--- config.mk ---
export PLATFORM = asap7
export DESIGN_NAME = spi_word_receiver
export DESIGN_NICKNAME = d
export VERILOG_FILES = /design/src/rtl/spi_rx_defs.sv /design/src/rtl/bit_synchronizer.sv /design/src/rtl/spi_word_receiver.sv
export SDC_FILE = /design/constraint.sdc
export NUM_CORES = 1
export LEC_CHECK = 0
export BUFFER_PORTS_ARGS = -buffer_cell BUFx4_ASAP7_75t_R
export CAP_MARGIN = 20
export CORE_UTILIZATION = 60
export CORNER = WC
export DETAILED_ROUTE_END_ITERATION = 10
export GPL_ROUTABILITY_DRIVEN = 0
export PLACE_DENSITY_LB_ADDON = 0.2
export SLEW_MARGIN = 20
export SYNTH_ARGS = -nofsm -noshare
export SYNTH_HDL_FRONTEND = slang
export SYNTH_SLANG_ARGS = --single-unit
--- constraint.sdc ---
# times in ps, capacitances in fF
create_clock -name clock -period 840 [get_ports clock]
set_input_delay 126 -clock clock [delete_from_list [all_inputs] [get_ports clock]]
set_output_delay 126 -clock clock [all_outputs]
set_load 5 [all_outputs]
--- src/rtl/spi_rx_defs.sv ---
// Shared definitions for the SPI word receiver: FSM encodings and default sizing.
package spi_rx_defs;

   localparam logic StIdle  = 1'b0;
   localparam logic StShift = 1'b1;

   localparam int unsigned DefaultWordLength   = 32;
   localparam int unsigned DefaultStrobeCycles = 4;

endpackage

--- src/rtl/bit_synchronizer.sv ---
// Multi-flop synchronizer for one asynchronous input with a selectable reset value.
module bit_synchronizer #(
   parameter int unsigned STAGES      = 2,
   parameter logic        RESET_VALUE = 1'b0
) (
   input  logic clock,
   input  logic reset_n,
   input  logic async_in,
   output logic sync_out
);

   logic [STAGES-1:0] chain_q;

   always_ff @(posedge clock or negedge reset_n) begin
      if (!reset_n) begin
         chain_q <= {STAGES{RESET_VALUE}};
      end else begin
         chain_q <= {chain_q[STAGES-2:0], async_in};
      end
   end

   assign sync_out = chain_q[STAGES-1];

endmodule

--- src/rtl/spi_word_receiver.sv ---
// Mode-0 SPI slave on the system clock: assembles MSB-first words, strobes each
// completed word to the controller and echoes the previous word on MISO.
module spi_word_receiver
   import spi_rx_defs::*;
#(
   parameter int unsigned WORD_LENGTH   = DefaultWordLength,
   parameter int unsigned STROBE_CYCLES = DefaultStrobeCycles,
   parameter int unsigned SYNC_STAGES   = 2
) (
   input  logic                   clock,
   input  logic                   reset_n,
   input  logic                   spi_sck,
   input  logic                   spi_cs_n,
   input  logic                   spi_mosi,
   output logic                   spi_miso,
   output logic [WORD_LENGTH-1:0] spi_data,
   output logic                   spi_data_clock,
   output logic                   frame_error,
   output logic [7:0]             word_count
);

   localparam int unsigned CntW    = $clog2(WORD_LENGTH);
   localparam int unsigned StrobeW = $clog2(STROBE_CYCLES + 1);

   logic sck_s, cs_n_s, mosi_s;
   logic sck_prev_q, cs_n_prev_q;
   logic sck_rise, sck_fall, cs_fall, cs_rise;

   logic                   state_q, state_d;
   logic [CntW-1:0]        bit_cnt_q, bit_cnt_d;
   logic [WORD_LENGTH-1:0] shift_q, shift_d;
   logic [WORD_LENGTH-1:0] data_q, data_d;
   logic [WORD_LENGTH-1:0] miso_q, miso_d;
   logic [7:0]             count_q, count_d;
   logic                   skip_fall_q, skip_fall_d;
   logic                   err_q, err_d;
   logic                   miso_out_q, miso_out_d;
   logic                   word_done, done_q;
   logic [StrobeW-1:0]     strobe_q, strobe_d;

   bit_synchronizer #(.STAGES(SYNC_STAGES), .RESET_VALUE(1'b0)) u_sync_sck (
      .clock    (clock),
      .reset_n  (reset_n),
      .async_in (spi_sck),
      .sync_out (sck_s)
   );

   bit_synchronizer #(.STAGES(SYNC_STAGES), .RESET_VALUE(1'b1)) u_sync_cs_n (
      .clock    (clock),
      .reset_n  (reset_n),
      .async_in (spi_cs_n),
      .sync_out (cs_n_s)
   );

   bit_synchronizer #(.STAGES(SYNC_STAGES), .RESET_VALUE(1'b0)) u_sync_mosi (
      .clock    (clock),
      .reset_n  (reset_n),
      .async_in (spi_mosi),
      .sync_out (mosi_s)
   );

   assign sck_rise = sck_s & ~sck_prev_q;
   assign sck_fall = ~sck_s & sck_prev_q;
   assign cs_fall  = ~cs_n_s & cs_n_prev_q;
   assign cs_rise  = cs_n_s & ~cs_n_prev_q;

   always_comb begin
      state_d     = state_q;
      bit_cnt_d   = bit_cnt_q;
      shift_d     = shift_q;
      data_d      = data_q;
      miso_d      = miso_q;
      count_d     = count_q;
      skip_fall_d = skip_fall_q;
      err_d       = 1'b0;
      word_done   = 1'b0;
      case (state_q)
         StIdle: begin
            if (cs_fall) begin
               state_d     = StShift;
               bit_cnt_d   = '0;
               miso_d      = data_q;
               skip_fall_d = 1'b0;
            end
         end
         StShift: begin
            if (sck_rise) begin
               shift_d = {shift_q[WORD_LENGTH-2:0], mosi_s};
               if (bit_cnt_q == CntW'(WORD_LENGTH - 1)) begin
                  word_done   = 1'b1;
                  data_d      = shift_d;
                  count_d     = count_q + 8'd1;
                  bit_cnt_d   = '0;
                  miso_d      = shift_d;
                  // The host has not sampled the reloaded MSB yet; keep it past this fall.
                  skip_fall_d = 1'b1;
               end else begin
                  bit_cnt_d = bit_cnt_q + CntW'(1);
               end
            end else if (sck_fall) begin
               if (skip_fall_q) begin
                  skip_fall_d = 1'b0;
               end else begin
                  miso_d = {miso_q[WORD_LENGTH-2:0], 1'b0};
               end
            end
            // A word completing in the same cycle leaves bit_cnt_d at zero: clean exit.
            if (cs_rise) begin
               state_d = StIdle;
               err_d   = (bit_cnt_d != '0);
            end
         end
         default: state_d = StIdle;
      endcase
   end

   assign miso_out_d = (state_d == StShift) ? miso_d[WORD_LENGTH-1] : 1'b0;

   always_comb begin
      strobe_d = strobe_q;
      if (done_q) begin
         strobe_d = StrobeW'(STROBE_CYCLES);
      end else if (strobe_q != '0) begin
         strobe_d = strobe_q - StrobeW'(1);
      end
   end

   always_ff @(posedge clock or negedge reset_n) begin
      if (!reset_n) begin
         sck_prev_q  <= 1'b0;
         cs_n_prev_q <= 1'b1;
         state_q     <= StIdle;
         bit_cnt_q   <= '0;
         shift_q     <= '0;
         data_q      <= '0;
         miso_q      <= '0;
         count_q     <= '0;
         skip_fall_q <= 1'b0;
         err_q       <= 1'b0;
         miso_out_q  <= 1'b0;
         done_q      <= 1'b0;
         strobe_q    <= '0;
      end else begin
         sck_prev_q  <= sck_s;
         cs_n_prev_q <= cs_n_s;
         state_q     <= state_d;
         bit_cnt_q   <= bit_cnt_d;
         shift_q     <= shift_d;
         data_q      <= data_d;
         miso_q      <= miso_d;
         count_q     <= count_d;
         skip_fall_q <= skip_fall_d;
         err_q       <= err_d;
         miso_out_q  <= miso_out_d;
         done_q      <= word_done;
         strobe_q    <= strobe_d;
      end
   end

   assign spi_miso       = miso_out_q;
   assign spi_data       = data_q;
   assign spi_data_clock = (strobe_q != '0);
   assign frame_error    = err_q;
   assign word_count     = count_q;

endmodule

==> results of run 1 <==
layout by cell type, fill, tap and decap left out, drive strengths merged, types with 2 or more instances in the layout:
cell	Yosys	routed
OA222	30	30
OR3	11	11
XNOR2	6	6
OAI21	20	20
TIEHI	1	124
OR2	3	3
NOR2	5	5
AO21	5	5
AOI21	83	83
OA21	10	10
OR5	3	3
INV	57	59
OA211	2	2
OR4	3	3
AND3	4	4
AND2	86	86
NAND2	5	5
DFFASRHQN	124	124
BUF	32	85
per-layer routing:
metal	up-vias	GRT usage (%)	wire [um]
M1	1894	-	-
M2	3015	20.79	503
M3	318	19.39	722
M4	41	3.065	126
M5	0	3.026	35
M6	0	0	0
M7	-	0	0
critical path, delay by kind of cell (launching register included):
| kind | cells | cell delay, ps |
|---|---|---|
| simple gates | 3 | 293 |
| flops | 1 | 127 |
| buf+inv | 1 | 112 |
| compound gates | 2 | 78 |
per-stage QoR:
| step | hold slack [ps] | cells | area, um^2 | util, % |
|---|---|---|---|---|
| 3_5_place_dp | 68.29 | 727 | 94.25 | 69.27 |
| 6_report | 16.21 | 759 | 99.80 | 73.36 |
| 2_1_floorplan | 67.23 | 618 | 88.63 | - |
| 3_3_place_gp | 67.46 | 727 | 94.25 | 69.27 |
| 5_1_grt | 7.449 | 759 | 99.80 | 73.36 |
| 4_1_cts | 12.40 | 759 | 99.80 | 73.36 |
cells by family after synthesis:
| family | Yosys count |
|---|---|
| AO/OA/AOI/OAI | 154 |
| flip-flops | 124 |
| AND/OR/NAND/NOR | 121 |
| buffers and inverters | 89 |
| XOR/XNOR | 6 |
| other | 1 |
registers in the layout, summed over array words and instances, names as in the netlist:
name                 flops
skip_fall_q              1
cs_n_prev_q              1
done_q                   1
strobe_q                 3
u_sync_mosi.chain_q      2
spi_miso                 1
shift_q                 31
word_count               8
u_sync_cs_n.chain_q      2
state_q                  1
miso_q                  32
bit_cnt_q                5
spi_data                32
frame_error              1
u_sync_sck.chain_q       2
sck_prev_q               1
power by group through the flow:
| stage | logic [W] | registers [W] | clock network [W] |
|---|---|---|---|
| 5_1_grt | 0.0000494 | 0.000166 | 0.000160 |
| 4_1_cts | 0.0000467 | 0.000164 | 0.000155 |
| 3_5_place_dp | 0.0000467 | 0.000166 | 0 |
| 2_1_floorplan | 0.0000425 | 0.000161 | 0 |
| 6_report | 0.0000467 | 0.000164 | 0.000154 |
| 3_3_place_gp | 0.0000455 | 0.000165 | 0 |
worst paths after layout:
kind	startpoint	endpoint	cells past startpoint	slack, ps
worst max-delay path	bit_cnt_q[1]	miso_q[0]	6	184
worst min-delay path	spi_mosi	u_sync_mosi.chain_q[0]	1	16
worst max register to register	bit_cnt_q[1]	miso_q[0]	6	184
worst min register to register	u_sync_cs_n.chain_q[0]	u_sync_cs_n.chain_q[1]	1	62
max in group asynchronous	reset_n	shift_q[26]	2	574
min in group asynchronous	reset_n	u_sync_sck.chain_q[0]	1	42
layout make-up:
| cell class | instances | area, um^2 |
|---|---|---|
| clock inverter | 2 | 0.1458 |
| sequential | 124 | 47.01 |
| clock buffer | 30 | 5.409 |
| fill | 697 | 36.25 |
| multi-input combinational | 281 | 31.32 |
| tap | 86 | 2.508 |
| tie | 124 | 5.424 |
| inverter | 57 | 2.508 |
| timing repair buffer | 55 | 5.482 |
==> metrics, run 1 <==
hold_buf cts=0; top-count cell post-synth=DFFASRHQNx1; sequential area share after synthesis=between 50% and 60%; register bit total from synthesis=124; Compound-Gate Fraction of Synth Area=23.54%; Net Sw Frac=28.56%; Critical Path AT=738 ps; antenna-violating nets left=0; xor/xnor share of the synthesized area=1.173%; Max-Cap Viols=0; Hold Fails Final Rpt=0; min Tclk post-route=656.2 ps; CTS Buf Count=17; Max stage delay cell, worst path=OR4x1; Iteration-0 DRC Markers=133; vias in the first global route=around 4900; Pleak=~1100 nW; Syn Std Cell Area=between 80 and 90 um^2; CP required=a little over 900 ps; PwrDens=3656 mW/mm^2; simple-gate share of the synthesized area=12.89%; commonest cells in the netlist=DFFASRHQNx1, AND2x2, AOI21x1, INVx1, OA222x2; total power=~0.00036 W; CTS tree=built; share of the synthesized area in the top cell type=56.46%; Clock Tree Root=BUFx4; site row count=43; Final nets=between 600 and 700; post-synthesis cell type count=26; post_cts resized=0; Via density=6.941; NetSw=0.0001042 W; CTS H-tree depth=4; Clock Skew=7.605 ps; Core Area=~140 um^2; largest net degree at the start of global routing=78; setup TNS=0 ps; Main synth FF type=DFFASRHQNx1; Max-Slew Margin vs Limit=24.49%; wire length per cell=1.827 um; syn avg cell area=0.1682 um^2; Die Span Y=13.78 um; share of layout cells above drive strength 1=33.43%; Worst-Skew Late Latency=122 ps; Comb power frac=12.8%; first-pass GRT wire length=2341 um; Reg power frac=between 40 and 50%; crit path launch type=flip-flop; Yosys warning total=1; Final Setup Violations=0; I/O Buffers=47; Tot GR Track Use=9.408%; HP Class=input port to flip-flop; RSZ-0062 raised after global routing=no; via count=5268; main combinational cell family by area after synthesis=compound AO/OA/AOI/OAI gates; synth top area cells=DFFASRHQNx1, AOI21x1, AND2x2; CP peak stage delay=145 ps; Total Routed Length=1387 um; worst slew pin tran=241.6 ps; asr flop ratio synth=100.0%; crit end category=flip-flop; Post-Syn Instances=495; gr ovfl total=0; Die Footprint=189.9 um^2; Starting Density=61.19%; Post-DP HPWL=906.7 um; die width=roughly 14 um; Place WS=approximately 190 ps; maximum VDD drop=1968 uV; clock network power share=a little over two fifths; fin. max-slew vios=0; Final WS setup=183.8 ps; status=complete, no violations; Adder-Cell Fraction of Synth Area=0%; first-pass detailed-route iteration total=3; Antenna diodes=0; Ports=48; drt drc=0; Max Fclk=roughly 1500 MHz; Area growth, synth to finish=19.88%; crit-path cells=OR5x1 > OR4x1 > BUFx5 > OR2x2 > OA211x2 > AOI21x1; clock slew at reported path FFs=about 21 ps; Crit Path Category=flip-flop to flip-flop; Synth area leader=DFFASRHQNx1; period utilisation layout=between 70% and 80%; Pint=0.0002595 W; clk buf depth=2; CTS Sinks=approximately 120; post-CTS setup buffers=0; critical path fanouts, max=50
Note: power is estimated with default switching activity, not from simulation.
==> run 2, diff against run 1 <==
ABC_AREA = 1   (was default)
CORE_UTILIZATION = 55   (was 60)
clock period = 550 ps   (was 840 ps; I/O delays follow)
==> run 2 against run 1 <==
Clock skew down 0.42 ps. Non-clock buffer count up 16. Final cell count up 16%. Wire length up 16%. Global-route usage down 0.17 points. Final area up 8.1%. Maximum frequency up 38%. Clock power up 44%. Area after synthesis up 8.9%. Register-to-register slack worse by 110 ps. First-iteration DRC count down 15%. Worst setup slack worse by 110 ps. Critical path type unchanged. Highest routed layer unchanged.
==> metrics, run 2 <==
status=complete, no violations; first-pass detailed-route iteration total=2 (-1); Fill cells=859 (+23%); commonest cells in the netlist=DFFASRHQNx1, INVx1, AO21x1, OAI21x1, NOR2x1; Worst-Skew Late Latency=121 ps (about the same); worst slew pin tran=224.0 ps (-17.69 ps); Ports=48 (unchanged); CTS tree=built; register bit total from synthesis=124 (unchanged); Critical Path AT=558 ps (-180 ps); I/O Buffers=47 (unchanged); post_cts resized=0 (unchanged); HP Class=input port to async pin; Area growth, synth to finish=18.99%; Post-Syn Instances=599 (+21%); first-pass GRT wire length=2681 um (+15%); Final Setup Violations=0 (unchanged); setup TNS=0 ps (unchanged); largest net degree at the start of global routing=70 (-10%); clock slew at reported path FFs=21 ps (about the same); Via density=6.626 (-4.5%); FF-to-FF Start=u_sync_sck.chain_q[1]; share of the synthesized area in the top cell type=51.85% (-4.6 points); post-synthesis cell type count=28 (+7.7%); Reg2Reg Depth=8 (+2); most frequent cells in the layout=DFFASRHQNx1, TIEHIx1, INVx1; drt drc=0 (unchanged); Post-DP HPWL=1095 um (+21%); crit path launch type=flip-flop; antenna-violating nets left=0 (unchanged); CTS Buf Count=17 (unchanged); wire length per cell=1.817 um (-0.58%); Die Footprint=220.2 um^2 (+16%); DP Cell Count=845 (+16%); clk buf depth=2 (unchanged); share of layout cells above drive strength 1=20.51% (-13 points); Core Area=162.4 um^2 (+19%); wire length on M4=162 um (+29%); Place WS=79.09 ps (-109.7 ps); Max Fclk=2108 MHz (+38%); total power=0.0005101 W (+40%); fin util=66.42% (-6.9 points); hold_buf cts=6 (+6); min Tclk post-route=474.3 ps (-181.9 ps); Max-Slew Margin vs Limit=30.01% (+5.5 points); PwrDens=4729 mW/mm^2 (+29%); crit end category=flip-flop; Starting Density=55.82% (-5.4 points); CP required=634 ps (-288 ps); Final WS setup=75.72 ps (-108.1 ps); die width=14.84 um (+7.7%); Pleak=1123 nW (-0.49%); vias in the first global route=5439 (+11%); site row count=47 (+9.3%); Die Span Y=14.84 um (+7.7%); syn avg cell area=0.1513 um^2 (-10%); Clock Tree Root=BUFx4; maximum VDD drop=1988 uV (+1.0%); Routed M3 length=824 um (+14%); Crit Path Category=flip-flop to flip-flop; non-filler instance count after layout=884 (+16%); Antenna diodes=0 (unchanged); Synth area leader=DFFASRHQNx1; sequential area share after synthesis=51.85% (-4.6 points); CTS H-tree depth=4 (unchanged); critical path fanouts, max=11 (-78%); synth top area cells=DFFASRHQNx1, OAI21x1, AO21x1; CTS Sinks=124 (unchanged); Clock Skew=7.182 ps (-0.4228 ps); via count=5857 (+11%); Hold Fails Final Rpt=0 (unchanged); RSZ-0062 raised after global routing=no; Yosys warning total=1 (unchanged); period utilisation layout=86.23% (+8.1 points); Iteration-0 DRC Markers=113 (-15%); r2r endpoint=miso_q[4]; Syn Std Cell Area=90.66 um^2 (+8.9%); asr flop ratio synth=100.0% (unchanged); Max-Cap Viols=0 (unchanged); M2 Wirelength=585 um (+16%); Tot GR Track Use=9.237% (-0.17 points); gr ovfl total=0 (unchanged); Main synth FF type=DFFASRHQNx1; top-count cell post-synth=DFFASRHQNx1; post-CTS setup buffers=0 (unchanged); r2r setup slk=76 ps (-108 ps); fin. max-slew vios=0 (unchanged); Total Routed Length=1606 um (+16%); Final nets=782 (+18%)
[run 2: cell count changes after synthesis, sizes merged, moves of 10 or more]
cell and change:
OA222 -30, AOI21 -60, INV +43, OR3 -10, AND2 -84, OAI21 +44, AND3 +10, AO21 +77
NAND2 +38, NOR2 +53
[run 2: layout make-up]
class	count	area (um^2)	area share, %
clock inverters	4	0.3062	0.2838
well taps	94	2.741	2.541
tie cells	124	5.424	5.028
multi-input cells	339	36.23	33.59
clock buffers	28	4.913	4.555
inverters	100	4.505	4.176
flip-flops and latches	124	47.01	43.57
repair buffers	71	6.751	6.258
[run 2: cells by family (layout without fill, tap and decap cells)]
group / after synthesis / count (layout) / synth area share (%)
xor gates and xnor gates: 8 / 8 / 1.415
other: 1 / 124 / 0.04825
AOI/OAI and AO/OA: 205 / 205 / 24.12
and+or+nand+nor: 126 / 126 / 14.43
buffers and inverters: 135 / 203 / 8.138
DFF: 124 / 124 / 51.85
[run 2: worst max-delay path by stage]
stage,slack (ps),to,from,cells after the start
final,76,miso_q[4],u_sync_sck.chain_q[1],8
after global routing,60,word_count[7],u_sync_sck.chain_q[1],7
after CTS,74,word_count[7],u_sync_sck.chain_q[1],7
after detailed placement,79,word_count[7],u_sync_sck.chain_q[1],7
after global placement,88,word_count[7],u_sync_sck.chain_q[1],7
after floorplan,124,word_count[6],u_sync_sck.chain_q[1],5
[run 2: power breakdown]
| group | leakage [nW] | total [W] | internal, W | switching (W) |
|---|---|---|---|---|
| sequential | 249 | 0.000190 | 0.000172 | 0.0000177 |
| combinational | 772 | 0.0000979 | 0.0000378 | 0.0000594 |
| clock | 102 | 0.000222 | 0.000142 | 0.0000796 |
| total | 1120 | 0.000510 | 0.000352 | 0.000157 |
[run 2: routing by layer]
metal / track usage (%) / share of wire (%)
M7: 0 / 0
M6: 0 / 0
M5: 2.550 / 2.1
M4: 2.591 / 10
M3: 18.46 / 51
M2: 21.76 / 36
[run 2: critical path, cell delays in order (launching register included)]
cell         delay [ps]
DFFASRHQNx1         136
INVx6                28
NAND2x2              35
NOR2x2               29
AO21x1               38
OAI21x1              36
BUFx2                76
OAI21x1              35
NAND2x2              20
[run 2: per-stage QoR]
step           cell area (um^2)  hold slack, ps
2_1_floorplan             96.04           39.66
3_3_place_gp              102.1           67.70
3_5_place_dp              102.1           69.16
4_1_cts                   107.8           1.258
5_1_grt                   107.9           19.24
6_report                  107.9           21.26
